`src/rtl/merge2_pkg.sv`:
```
// Shared definitions for the 2-to-1 stream merger and other valid/ready stream blocks.
package merge2_pkg;

    localparam logic SRC_0 = 1'b0;
    localparam logic SRC_1 = 1'b1;

    localparam int WIDTH_DEF = 16;

    // Beat handshake field widths shared by the stream blocks
    localparam int VALID_W = 1;
    localparam int READY_W = 1;
    localparam int LAST_W  = 1;

    typedef enum logic {
        ST_IDLE = 1'b0,
        ST_HOLD = 1'b1
    } merge_state_t;

endpackage

```
`src/rtl/merge2_rr_arb.sv`:
```
// Combinational 2-way round-robin grant.
// When lock is set only lock_src may be granted; otherwise a lone requester
// wins and a tie goes to the source named by prio.
module rr_arb2
    import merge2_pkg::*;
(
    input  logic [1:0] req,
    input  logic       prio,
    input  logic       lock,
    input  logic       lock_src,
    output logic       gnt_valid,
    output logic       gnt_src
);

    // Grant selection
    always_comb begin
        gnt_valid = 1'b0;
        gnt_src   = SRC_0;
        if (lock) begin
            gnt_valid = req[lock_src];
            gnt_src   = lock_src;
        end else if (req[0] && req[1]) begin
            gnt_valid = 1'b1;
            gnt_src   = prio;
        end else if (req[1]) begin
            gnt_valid = 1'b1;
            gnt_src   = SRC_1;
        end else if (req[0]) begin
            gnt_valid = 1'b1;
            gnt_src   = SRC_0;
        end
    end

endmodule

```
`src/rtl/merge2_rr.sv`:
```
// 2-to-1 valid/ready stream merger with round-robin arbitration and a
// registered output beat tagged with its source index.
// Optional feature: define MERGE2_BURST_LOCK_EN to keep the grant on one
// source until it delivers a beat with last=1.
//
// state   | meaning
// --------+-------------------------------------------
// ST_IDLE | output register empty (out_valid=0)
// ST_HOLD | output register holds a beat (out_valid=1)
module merge2_rr
    import merge2_pkg::*;
#(
    parameter int WIDTH = WIDTH_DEF
) (
    input  logic             clk,
    input  logic             rst_n,
    input  logic             in0_valid,
    input  logic [WIDTH-1:0] in0_data,
    input  logic             in0_last,
    output logic             in0_ready,
    input  logic             in1_valid,
    input  logic [WIDTH-1:0] in1_data,
    input  logic             in1_last,
    output logic             in1_ready,
    output logic             out_valid,
    output logic [WIDTH-1:0] out_data,
    output logic             out_src,
    output logic             out_last,
    input  logic             out_ready
);

    merge_state_t state, state_nxt;
    logic         prio;
    logic         accept;
    logic         gnt_valid;
    logic         gnt_src;
    logic         hs0, hs1, hs;
    logic         hs_src;
    logic         hs_last;
    logic         lock_q;
    logic         lock_src_q;

    assign out_valid = (state == ST_HOLD);
    assign accept    = !out_valid || out_ready;

    rr_arb2 u_arb (
        .req       ({in1_valid, in0_valid}),
        .prio      (prio),
        .lock      (lock_q),
        .lock_src  (lock_src_q),
        .gnt_valid (gnt_valid),
        .gnt_src   (gnt_src)
    );

    // Readies are forced low during reset so nothing is consumed while held
    assign in0_ready = rst_n && accept && gnt_valid && (gnt_src == SRC_0);
    assign in1_ready = rst_n && accept && gnt_valid && (gnt_src == SRC_1);

    assign hs0     = in0_valid && in0_ready;
    assign hs1     = in1_valid && in1_ready;
    assign hs      = hs0 || hs1;
    assign hs_src  = hs1 ? SRC_1 : SRC_0;
    assign hs_last = hs1 ? in1_last : in0_last;

    // State register
    always_ff @(posedge clk or negedge rst_n) begin
        if (!rst_n) begin
            state <= ST_IDLE;
        end else begin
            state <= state_nxt;
        end
    end

    // Next-state: a handshake always fills the register; otherwise a taken beat empties it
    always_comb begin
        state_nxt = state;
        case (state)
            ST_IDLE: begin
                if (hs) begin
                    state_nxt = ST_HOLD;
                end
            end
            ST_HOLD: begin
                if (hs) begin
                    state_nxt = ST_HOLD;
                end else if (out_ready) begin
                    state_nxt = ST_IDLE;
                end
            end
            default: state_nxt = ST_IDLE;
        endcase
    end

    // Output beat register and round-robin pointer; winner drops to lowest priority
    always_ff @(posedge clk or negedge rst_n) begin
        if (!rst_n) begin
            out_data <= '0;
            out_src  <= SRC_0;
            out_last <= 1'b0;
            prio     <= SRC_0;
        end else if (hs) begin
            out_data <= hs1 ? in1_data : in0_data;
            out_src  <= hs_src;
            out_last <= hs_last;
            prio     <= ~hs_src;
        end
    end

`ifdef MERGE2_BURST_LOCK_EN
    // Burst lock: a beat without last pins the grant to its source until last arrives
    always_ff @(posedge clk or negedge rst_n) begin
        if (!rst_n) begin
            lock_q     <= 1'b0;
            lock_src_q <= SRC_0;
        end else if (hs) begin
            lock_q     <= !hs_last;
            lock_src_q <= hs_src;
        end
    end
`else
    assign lock_q     = 1'b0;
    assign lock_src_q = SRC_0;
`endif

endmodule

```
`config.mk`:
```
export PLATFORM = asap7
export DESIGN_NAME = merge2_rr
export DESIGN_NICKNAME = d
export VERILOG_FILES = /design/src/rtl/merge2_pkg.sv /design/src/rtl/merge2_rr_arb.sv /design/src/rtl/merge2_rr.sv
export SDC_FILE = /design/constraint.sdc
export NUM_CORES = 1
export LEC_CHECK = 0
export ABC_AREA = 1
export BUFFER_PORTS_ARGS = -buffer_cell BUFx2_ASAP7_75t_R
export CAP_MARGIN = 20
export CELL_PAD_IN_SITES_DETAIL_PLACEMENT = 0
export CELL_PAD_IN_SITES_GLOBAL_PLACEMENT = 1
export CORE_UTILIZATION = 39
export CORNER = BC
export CTS_CLUSTER_DIAMETER = 8
export DETAILED_ROUTE_END_ITERATION = 16
export GPL_ROUTABILITY_DRIVEN = 0
export PLACE_DENSITY = 0.82
export SKIP_CTS_REPAIR_TIMING = 1
export SYNTH_ARGS = -nofsm -noshare
export SYNTH_HDL_FRONTEND = slang
export SYNTH_SLANG_ARGS = --single-unit
```
`constraint.sdc`:
```
# times in ps, capacitances in fF
create_clock -name clk -period 220 [get_ports clk]
set_clock_uncertainty 5 [all_clocks]
set_input_delay 33 -clock clk [delete_from_list [all_inputs] [get_ports clk]]
set_output_delay 33 -clock clk [all_outputs]
set_load 3 [all_outputs]
```
`asap7_excerpts/config.mk`:
```
# Some lines of asap7/config.mk
# A value set with ?= is a default, which the design's own settings replace.
export DONT_USE_CELLS          = *x1p*_ASAP7* *xp*_ASAP7*
export DONT_USE_CELLS          += SDF* ICG*
export MIN_ROUTING_LAYER       ?= M2
export MIN_CLK_ROUTING_LAYER   ?= M4
export MAX_ROUTING_LAYER       ?= M7
```
`asap7_excerpts/tech.lef`:
```
# Some lines of asap7/lef/asap7_tech_1x_201209.lef
LAYER M1
  TYPE ROUTING ;
  DIRECTION VERTICAL ;
  PITCH 0.036 ;
  WIDTH 0.018 ;
END M1
LAYER M2
  TYPE ROUTING ;
  DIRECTION HORIZONTAL ;
  WIDTH 0.018 ;
  PITCH 0.045 0.036 ;
END M2
LAYER M3
  TYPE ROUTING ;
  DIRECTION VERTICAL ;
  PITCH 0.036 ;
  WIDTH 0.018 ;
END M3
LAYER M4
  TYPE ROUTING ;
  DIRECTION HORIZONTAL ;
  PITCH 0.048 ;
  WIDTH 0.024 ;
END M4
LAYER M5
  TYPE ROUTING ;
  DIRECTION VERTICAL ;
  PITCH 0.048 ;
  WIDTH 0.024 ;
END M5
LAYER M6
  TYPE ROUTING ;
  DIRECTION HORIZONTAL ;
  PITCH 0.064 ;
  WIDTH 0.032 ;
END M6
LAYER M7
  TYPE ROUTING ;
  DIRECTION VERTICAL ;
  PITCH 0.064 ;
  WIDTH 0.032 ;
  TYPE ROUTING ;
  DIRECTION VERTICAL ;
END M7
# Some lines of asap7/lef/asap7sc7p5t_28_R_1x_220121a.lef
SITE asap7sc7p5t
  CLASS CORE ;
  SIZE 0.054 BY 0.270 ;
END asap7sc7p5t
```
`asap7_excerpts/setRC.tcl`:
```
# Some lines of asap7/setRC.tcl
# Resistance in kohm and capacitance in fF, per um of wire. Final timing uses extracted values instead.
set_layer_rc -layer M2 -resistance 4.62311E-02 -capacitance 1.84542E-01
set_layer_rc -layer M3 -resistance 3.63251E-02 -capacitance 1.53955E-01
set_layer_rc -layer M4 -resistance 2.03083E-02 -capacitance 1.89434E-01
set_layer_rc -layer M5 -resistance 1.93005E-02 -capacitance 1.71593E-01
set_layer_rc -layer M6 -resistance 1.18619E-02 -capacitance 1.76146E-01
set_layer_rc -layer M7 -resistance 1.25311E-02 -capacitance 1.47030E-01
set_wire_rc -signal -resistance 3.23151E-02 -capacitance 1.73323E-01
set_wire_rc -clock -resistance 5.13971E-02 -capacitance 1.44549E-01
```
`asap7_excerpts/cells.lib`:
```
/* An excerpt, not the whole library; the values are those that the flow read. It holds, for a
   selection of cell families, the type with the most total area after synthesis of run 1. Some
   cells of the worst setup path after layout of run 1 are included. Delay tables are given for some
   arcs of that path, cut to the rows and columns near its slews and loads. All files have the units
   and conditions of the first. Other cells, attributes and tables are omitted. */
/* asap7/lib/NLDM/asap7sc7p5t_INVBUF_RVT_FF_nldm_220122.lib.gz */
library (asap7sc7p5t_INVBUF_RVT_FF_nldm_211120) {
  delay_model : table_lookup;
  capacitive_load_unit (1,ff);
  leakage_power_unit : "1pW";
  time_unit : "1ps";
  voltage_unit : "1V";
  input_threshold_pct_fall : 50;
  input_threshold_pct_rise : 50;
  nom_temperature : 0;
  nom_voltage : 0.77;
  output_threshold_pct_fall : 50;
  output_threshold_pct_rise : 50;
  slew_lower_threshold_pct_fall : 10;
  slew_lower_threshold_pct_rise : 10;
  slew_upper_threshold_pct_fall : 90;
  slew_upper_threshold_pct_rise : 90;
  operating_conditions (PVT_0P77V_0C) {
    process : 1;
    temperature : 0;
    voltage : 0.77;
  }
  lu_table_template (delay_template_7x7_x1) {
    variable_1 : input_net_transition;
    variable_2 : total_output_net_capacitance;
  }
  cell (BUFx2_ASAP7_75t_R) {
    area : 0.0729;
    pin (Y) {
      direction : output;
      function : "A";
      max_capacitance : 92.16;
      timing () {
        related_pin : "A";
        timing_sense : positive_unate;
        timing_type : combinational;
        cell_fall (delay_template_7x7_x1) {
          index_1 ("5, 10, 20");
          index_2 ("1.44, 2.88, 5.76");
          values ( \
            "13.3951, 15.6055, 19.421", \
            "15.033, 17.2451, 21.0313", \
            "18.1586, 20.3794, 24.1683" \
          );
        }
      }
    }
    pin (A) {
      direction : input;
      capacitance : 0.577042;
    }
  }
  cell (INVx1_ASAP7_75t_R) {
    area : 0.04374;
    leakage_power () {
      value : 32.6162;
    }
    pin (Y) {
      direction : output;
      function : "!A";
      max_capacitance : 46.08;
    }
    pin (A) {
      direction : input;
      capacitance : 0.683716;
    }
  }
}
/* asap7/lib/NLDM/asap7sc7p5t_SIMPLE_RVT_FF_nldm_211120.lib.gz */
library (asap7sc7p5t_SIMPLE_RVT_FF_nldm_250407) {
  lu_table_template (delay_template_7x7) {
    variable_1 : input_net_transition;
    variable_2 : total_output_net_capacitance;
  }
  cell (AND2x2_ASAP7_75t_R) {
    area : 0.08748;
    pin (Y) {
      direction : output;
      function : "(A * B)";
      max_capacitance : 92.16;
      timing () {
        related_pin : "A";
        timing_sense : positive_unate;
        timing_type : combinational;
        cell_fall (delay_template_7x7) {
          index_1 ("20, 40");
          index_2 ("1.44, 2.88, 5.76, 11.52");
          values ( \
            "19.8157, 22.0731, 25.917, 32.9184", \
            "25.0816, 27.4386, 31.3662, 38.4146" \
          );
        }
      }
    }
    pin (A) {
      direction : input;
      capacitance : 0.565527;
    }
    pin (B) {
      direction : input;
      capacitance : 0.577011;
    }
  }
  cell (NAND3x1_ASAP7_75t_R) {
    area : 0.16038;
    cell_leakage_power : 109.163;
    leakage_power () {
      value : 109.163;
    }
    pin (Y) {
      direction : output;
      function : "(!A) + (!B) + (!C)";
      max_capacitance : 46.08;
    }
    pin (A) {
      direction : input;
      capacitance : 1.42068;
    }
    pin (B) {
      direction : input;
      capacitance : 1.38196;
    }
    pin (C) {
      direction : input;
      capacitance : 1.33341;
    }
  }
  cell (NOR2x1_ASAP7_75t_R) {
    area : 0.08748;
    pin (Y) {
      direction : output;
      function : "(!A * !B)";
      max_capacitance : 46.08;
      timing () {
        related_pin : "A";
        timing_sense : negative_unate;
        timing_type : combinational;
        cell_rise (delay_template_7x7) {
          index_1 ("20, 40");
          index_2 ("1.44, 2.88");
          values ( \
            "12.0373, 16.2116", \
            "14.7139, 19.708" \
          );
        }
      }
    }
    pin (A) {
      direction : input;
      capacitance : 1.08944;
    }
    pin (B) {
      direction : input;
      capacitance : 1.10419;
    }
  }
  cell (NOR2x2_ASAP7_75t_R) {
    area : 0.1458;
    pin (Y) {
      direction : output;
      function : "(!A * !B)";
      max_capacitance : 92.16;
      timing () {
        related_pin : "A";
        timing_sense : negative_unate;
        timing_type : combinational;
        cell_fall (delay_template_7x7) {
          index_1 ("10, 20");
          index_2 ("2.88, 5.76, 11.52");
          values ( \
            "10.2645, 13.7471, 20.5541", \
            "13.02, 16.8879, 23.7455" \
          );
        }
      }
    }
    pin (A) {
      direction : input;
      capacitance : 2.10831;
    }
    pin (B) {
      direction : input;
      capacitance : 2.22658;
    }
  }
}
/* asap7/lib/NLDM/asap7sc7p5t_SEQ_RVT_FF_nldm_220123.lib */
library (asap7sc7p5t_SEQ_RVT_FF_nldm_220123) {
  lu_table_template (delay_template_7x7) {
    variable_1 : input_net_transition;
    variable_2 : total_output_net_capacitance;
  }
  cell (DFFASRHQNx1_ASAP7_75t_R) {
    area : 0.37908;
    leakage_power () {
      value : 190.671;
    }
    pin (QN) {
      direction : output;
      function : "IQN";
      max_capacitance : 46.08;
      timing () {
        related_pin : "CLK";
        timing_sense : non_unate;
        timing_type : rising_edge;
        cell_fall (delay_template_7x7) {
          index_1 ("20, 40");
          index_2 ("1.44, 2.88, 5.76");
          values ( \
            "44.7739, 51.0991, 60.73", \
            "48.9207, 55.2367, 64.8754" \
          );
        }
      }
    }
    pin (CLK) {
      direction : input;
      capacitance : 0.503152;
    }
    pin (D) {
      direction : input;
      capacitance : 0.623429;
    }
    pin (RESETN) {
      direction : input;
      capacitance : 0.802909;
    }
    pin (SETN) {
      direction : input;
      capacitance : 1.16446;
    }
    ff (IQN,IQNN) {
      clear : "!SETN";
      clocked_on : "CLK";
      next_state : "!D";
      preset : "!RESETN";
    }
  }
}
```
Word-level counts from Yosys, hierarchy flattened
Index checks and enable logic that the tools add are counted.
- mux-type cells: 12
- bitwise gates (word level): 3
- reductions and logical operators: 10
- operators with widths (kind ; number):
    2-to-1 mux 16 bit ; 1
    2-to-1 mux 1 bit ; 10
    logical AND 1 bit ; 7
    inverter 1 bit ; 3
    logical OR 1 bit ; 2
    one-hot mux 1 bit (2 select lines) ; 1
    zero test 1 bit ; 1
- bits in registers: 20
- input port bits: 39
- output and inout bits: 21
- word-level logic and storage cells: 30

Depth between registers and ports, before layout
Gate-level depths: netlist of run 1.
- word-level depth: 9
- gate-level depth with buffers: 6
- depth with buffers taken out: 5

By module
From an unflattened synthesis of run 1, not the netlist that was laid out.
- cell total of the unflattened synthesis: 143
- area total of the unflattened synthesis: 20.733 um2
- modules (own cells, without submodules) (module ; instances ; cells an instance ; area an instance (um2) ; sequential area each (um2)):
    merge2_rr ; 1 ; 133 ; 19.829 ; 7.582
    rr_arb2 ; 1 ; 10 ; 0.904 ; 0.000

Least setup slack after synthesis of run 1
OpenSTA, ideal clock, no wires.
- path type: reg2out
- start point: register state, in the netlist out_valid
- end point: output port in1_ready
- data arrival time: 137.9 ps
- path slack: 44.1 ps
- cell stages (with the launch flop): 6
- buffers on the path: 1
- cell sequence: DFFASRHQNx1 NOR2x1 NOR2x2 BUFx3 NAND2x1 INVx1
- cells in the longest elaborated chain, start to end: 5
- ends and longest elaborated chain (element ; RTL line ; source):
    from (decl) ; merge2_rr.sv:32 ; merge_state_t state, state_nxt;
    from (signal assigned) ; merge2_rr.sv:70 ; state <= state_nxt;
    zero test 1 bit ; merge2_rr.sv:44 ; assign accept = !out_valid || out_ready;
    logical OR 1 bit ; merge2_rr.sv:44 ;
    logical AND 1 bit (3 in a row) ; merge2_rr.sv:57 ; assign in1_ready = rst_n && accept && gnt_valid && (gnt_src == SRC_1);
    to (decl) ; merge2_rr.sv:24 ; output logic in1_ready,
No other way between the ends.

Worst setup path in the final report of run 1
- start point: register state, in the netlist out_valid
- end point: output port in0_ready
- cells in the longest elaborated chain, start to end: 5
- ends and longest elaborated chain (element ; RTL line ; source):
    zero test 1 bit ; merge2_rr.sv:44 ;
    logical OR 1 bit ; merge2_rr.sv:44 ;
    logical AND 1 bit (3 in a row) ; merge2_rr.sv:56 ; assign in0_ready = rst_n && accept && gnt_valid && (gnt_src == SRC_0);
    to (decl) ; merge2_rr.sv:20 ; output logic in0_ready,
No other way between the ends.

Use of the excerpt's cells after synthesis of run 1
- cells by type (cell ; number ; area (um2)):
    DFFASRHQNx1 ; 20 ; 7.582
    NAND3x1 ; 42 ; 6.736
    INVx1 ; 23 ; 1.006
    NOR2x1 ; 3 ; 0.262
    NOR2x2 ; 1 ; 0.146
    AND2x2 ; 1 ; 0.087
    BUFx2 ; 1 ; 0.073
    other types (9) ; 38 ; 3.732
    total ; 129 ; 19.625

Slew, load and delay along the final worst setup path of run 1
Loads are pin plus wire capacitance. Wire resistance can move a delay away from a plain table lookup.
- path type: reg2out
- launch clock arrival: 34.0 ps
- arc by arc (cell ; timing arc ; edges ; input wire delay (ps) ; slew at the input (ps) ; load capacitance (fF) ; cell delay (ps) ; output arrival (ps)):
    DFFASRHQNx1 ; CLK to QN ; rise to fall ; 0.0 ; 25.4 ; 3.20 ; 53.2 ; 87.3
    NOR2x1 ; A to Y ; fall to rise ; 0.1 ; 28.9 ; 2.12 ; 15.3 ; 102.7
    NOR2x2 ; A to Y ; rise to fall ; 0.2 ; 18.8 ; 5.49 ; 16.0 ; 118.9
    AND2x2 ; A to Y ; fall to fall ; 0.3 ; 20.9 ; 2.98 ; 22.3 ; 141.5
    BUFx2 ; A to Y ; fall to fall ; 0.4 ; 11.5 ; 3.16 ; 17.9 ; 159.8
- data arrival time: 160.1 ps
- required time: 182.0 ps
- path slack: 21.9 ps

==> flow_summary.ini, run 1 <==
[critical_path]
end_kind = output pin
worstSetupPathType = reg2out
reg2reg_from = out_valid$_DFF_PN0_
reg2regPathDepth = 5
crit_fanout = 5
cp.arrival_ps = 160
crit_path_start_kind = flip-flop
worstReg2RegEnd = out_last$_DFFE_PN0P_
rrSetupSlack_ps = 45
critPathRequiredTime_ps = 182

[finish]
nNetsFinal = 249
syn_to_final_growth_pct = 34.4
stdcell_count = 259
num-fill-cells = 270
post-route-util_pct = 55.7
drive_gt1_share_pct = 34.4
diodes = 0

[global_route]
grt_util_all_layers_pct = 6.85
grt_pass1_vias = 1475
grt_pass1_wl_um = 693
grt_use_m3_pct = 13.8
overflow = 0
gr-usage-m2_pct = 14.1
use_m4_pct = 2.48
grt.busiest_layer = M2
grt_max_degree = 21

[sta]
fin_ws_ps = 21.9
slew_violations = 0
rsz0062_at_grt = false
slew-limit-headroom_pct = 80.6
final-setup-viol-count = 0
period_minus_slack_ps = 198
hold_viol = 0
min_period_over_period_pct = 90.1
fmax_mhz = 5050
fin_setup_tns_ps = 0
tightest_slew_ps = 62.1

[logic_synthesis]
synth_top_area_share_pct = 38.6
ys.flop_type = DFFASRHQNx1
syn_area_per_cell_um2 = 0.152
synthArstFlopShare_pct = 100
ys_ff_latch = 20
yosys-top-cells-count = NAND3x1 (42), INVx1 (23), DFFASRHQNx1 (20)
yosys.area.top_type = DFFASRHQNx1
ys_types = 16
netlist_area_um2 = 19.6
yosysSeqAreaShare_pct = 38.6
synth.most_common_cell = NAND3x1
synthCells = 129
synth_area_leaders = DFFASRHQNx1 (39%), NAND3x1 (34%), NAND2x1 (7.1%)
synth_warnings = 1

[floorplanning]
fp.dieH_um = 9.09
start_util_pct = 41.4
dieArea_um2 = 82.7
core_um2 = 47.4
rows = 25
die_w_um = 9.09
ios = 60

[route]
vias = 1439
wl_per_cell_um = 1.68
wl_m2_um = 157
wl_m4_um = 47
via_per_inst = 5.56
first_iter_violations = 15
route.detailed.drc = 0
drtPass1Iterations = 3
final_antenna_net_count = 0
drt_wl_total_um = 435
wl_m3_um = 201

[cts]
cts_tree = built
clk_latency_ps = 34
numCtsBuffers = 3
clock-sinks = 20
cts_root_buffer = BUFx2
cts.clk_slew.worst_paths_ps = 26
cts_max_path_buffers = 2
htreeDepth = 1

[place]
dp_slack_ps = 48.7
place_inst = 254
hpwl_um = 350
numPortBuffers = 59

[worst_hold_path]
min_from = in0_data[13]
min_path_cells = 3
worst_hold_path_type = in2reg
hold_end = out_data[13]$_DFFE_PN0P_

[power_and_ir_drop]
pwr_density_cell_nw_per_um2 = 16500
vdd_drop_max_mv = 3.60
p_total_mw = 0.435
power_leakage_nw = 12.5

[outcome]
run_status = finished clean

[run]
max_cap_viol_count = 0
==> flip-flops by register name (all words and copies together) (netlist names) <==
name / flops
out_data: 16
out_last: 1
out_src: 1
out_valid: 1
prio: 1
==> cell families (layout without fill, tap and decap cells) <==
| kind of cell | count (synthesis) | in the layout | synth area share [%] |
|---|---|---|---|
| flops | 20 | 20 | 38.6 |
| compound gates | 13 | 13 | 7.88 |
| simple gates | 63 | 63 | 44.0 |
| buf+inv | 32 | 93 | 9.29 |
| other cells | 1 | 20 | 0.223 |
==> critical path, stage by stage (launching register included) <==
cell         delay [ps]
DFFASRHQNx1          53
NOR2x1               15
NOR2x2               16
AND2x2               22
BUFx2                18
==> worst max-delay path by stage <==
| stage | end | cells after the start | startpoint | slack, ps |
|---|---|---|---|---|
| 6_report | in0_ready | 4 | out_valid$_DFF_PN0_ | 22 |
| 5_1_grt | in0_ready | 4 | out_valid$_DFF_PN0_ | 17 |
| 4_1_cts | in0_ready | 4 | out_valid$_DFF_PN0_ | 21 |
| 3_5_place_dp | out_last$_DFFE_PN0P_ | 6 | in0_valid | 49 |
| 3_3_place_gp | out_last$_DFFE_PN0P_ | 6 | in0_valid | 52 |
| 2_1_floorplan | in1_ready | 5 | out_valid$_DFF_PN0_ | 44 |
==> layout by cell type (no fill, tap or decap), drive strengths merged <==
cell	instances
AND2	1
AO21	1
AOI21	3
BUF	69
DFFASRHQN	20
INV	24
NAND2	16
NAND3	42
NOR2	4
OAI21	7
OAI22	2
TIEHI	20
==> cell type report <==
class / instances / area [um^2] / share of cell area, %
multi-input combinational: 76 / 10.2 / 38.6
sequential: 20 / 7.58 / 28.7
timing repair buffer: 65 / 4.81 / 18.2
tap: 50 / 1.46 / 5.53
inverter: 24 / 1.08 / 4.09
tie: 20 / 0.875 / 3.32
clock buffer: 4 / 0.394 / 1.49
==> stage by stage <==
stage	hold WS [ps]	instance area, um^2
finish	2.30	26.4
global route	0.591	26.4
CTS	-0.697	26.3
detailed placement	34.2	25.9
global placement	34.3	25.9
floorplan	11.1	20.5
==> routing by layer <==
layer,part of all wire [%],vias to the layer above
M4,11,27
M3,46,93
M5,6.4,0
M1,-,550
M7,0,-
M2,36,769
M6,0,0
==> report_power, final <==
group | leakage [nW] | switching (mW) | internal, mW | total [mW]
clock | 0.283 | 0.0424 | 0.0390 | 0.0814
sequential | 2.31 | 0.0111 | 0.149 | 0.160
combinational | 9.93 | 0.119 | 0.0744 | 0.193
total | 12.5 | 0.172 | 0.263 | 0.435
Note: power is estimated with default switching activity, not from simulation.
==> run 2, diff against run 1 <==
--- a/config.mk
+++ b/config.mk
@@ -15,7 +15,7 @@
 export CTS_CLUSTER_DIAMETER = 8
 export DETAILED_ROUTE_END_ITERATION = 16
 export GPL_ROUTABILITY_DRIVEN = 0
-export PLACE_DENSITY = 0.82
+export PLACE_DENSITY_LB_ADDON = 0.1
 export SKIP_CTS_REPAIR_TIMING = 1
 export SYNTH_ARGS = -nofsm -noshare
 export SYNTH_HDL_FRONTEND = slang
==> run 2 against run 1 <==
  * Die area unchanged
  * Highest routed layer unchanged
  * Worst setup slack got worse by 0.50 ps
  * Non-clock buffer count unchanged
  * Clock power increased by 2%
  * Critical path type unchanged
  * Fmax decreased by 0.25%
==> flow_summary.ini, run 2 (synthesis results as in run 1) <==
[route]
final_antenna_net_count = 0
drt_wl_total_um = 421
via_per_inst = 5.41
wl_per_cell_um = 1.63
vias = 1402
drtPass1Iterations = 3
route.detailed.drc = 0
first_iter_violations = 26

[critical_path]
worstReg2RegEnd = out_data[14]$_DFFE_PN0P_
cp.arrival_ps = 161
crit_fanout = 5
reg2regPathDepth = 5
worstSetupPathType = reg2out
crit_path_start_kind = flip-flop
rrSetupSlack_ps = 41
reg2reg_from = out_valid$_DFF_PN0_
critPathRequiredTime_ps = 182
startpoint = out_valid$_DFF_PN0_
end_kind = output pin

[worst_hold_path]
min_from = in0_data[13]
worst_hold_path_type = in2reg
hold_end = out_data[13]$_DFFE_PN0P_
min_path_cells = 3

[sta]
period_minus_slack_ps = 199
slew-limit-headroom_pct = 75.7
tightest_slew_ps = 77.8
fin_setup_tns_ps = 0
slew_violations = 0
fmax_mhz = 5030
hold_viol = 0
rsz0062_at_grt = false
min_period_over_period_pct = 90.3
whs_ps = 1.73
final-setup-viol-count = 0

[finish]
diodes = 0
syn_to_final_growth_pct = 34.4
largest_register_ff_count = 16
multi_input_area_um2 = 10.2
largest-register = out_data
num-fill-cells = 288
layout_common_cells = BUFx2 (63), NAND3x1 (42), INVx1 (23)
seq_area_um2 = 7.58
layout_commonest_cell = BUFx2
drive_gt1_share_pct = 34.4
nNetsFinal = 249

[power_and_ir_drop]
pwr_density_cell_nw_per_um2 = 16500
power_leakage_nw = 12.5
vdd_drop_max_mv = 3.46

[global_route]
overflow = 0
grt_max_degree = 21
grt_util_all_layers_pct = 6.79
grt_pass1_wl_um = 689
grt_pass1_vias = 1491

[cts]
cts_tree = built
cts.clk_slew.worst_paths_ps = 27
cts_max_path_buffers = 2
clock-sinks = 20
numCtsBuffers = 3
clk_latency_ps = 34
htreeDepth = 1
cts_root_buffer = BUFx2

[floorplanning]
start_util_pct = 41.4
ios = 60
die_w_um = 9.09
core_um2 = 47.4
fp.dieH_um = 9.09
dieArea_um2 = 82.7
rows = 25

[place]
hpwl_um = 333
numPortBuffers = 59

[outcome]
run_status = finished clean

[run]
max_cap_viol_count = 0
[run 2: cell counts in the layout (fill, tap and decap cells not counted)]
No cell type changed its count.
[run 2: metal layers]
metal / track usage (%) / vias up / part of all wire, % / routed length [um]
M1: - / 550 / - / -
M3: 13.6 / 84 / 47 / 196
M4: 2.90 / 34 / 9.7 / 41
M7: 0 / - / 0 / 0
M6: 0 / 0 / 0 / 0
M2: 13.9 / 734 / 37 / 157
M5: 2.65 / 0 / 5.7 / 24
[run 2: critical path: stages, from the launching register on]
cell and delay [ps]:
DFFASRHQNx1 53, NOR2x1 15, NOR2x2 16, AND2x2 22
BUFx2 18
[run 2: worst max-delay path by stage]
stage,cells after the start,end,slack (ps)
after floorplan,5,in1_ready,44
after global placement,6,out_data[8]$_DFFE_PN0P_,50
after detailed placement,6,out_data[14]$_DFFE_PN0P_,47
after CTS,4,in0_ready,21
after global routing,4,in0_ready,15
final,4,in0_ready,21
[run 2: power by group]
group	leakage, nW	total (mW)	internal (mW)	switching, mW
Clock	0.283	0.0829	0.0390	0.0439
Combinational	9.93	0.193	0.0745	0.119
Sequential	2.31	0.160	0.149	0.0111
[run 2: metrics by stage]
step | utilization [%] | area (um^2) | setup WS (ps) | instances | total power [mW]
floorplan | - | 20.5 | 44.1 | 148 | 0.297
global placement | 54.7 | 25.9 | 49.5 | 254 | 0.357
detailed placement | 54.7 | 25.9 | 46.6 | 254 | 0.358
CTS | 55.5 | 26.3 | 21.2 | 258 | 0.439
global route | 55.7 | 26.4 | 15.3 | 259 | 0.451
finish | 55.7 | 26.4 | 21.4 | 259 | 0.436
[run 2: layout make-up]
| cell class | instances | share of cell area [%] |
|---|---|---|
| Inverter | 24 | 4.09 |
| Timing Repair Buffer | 65 | 18.2 |
| Multi-Input combinational cell | 76 | 38.6 |
| Clock buffer | 4 | 1.49 |
| Tie cell | 20 | 3.32 |
| Sequential cell | 20 | 28.7 |
| Tap cell | 50 | 5.53 |
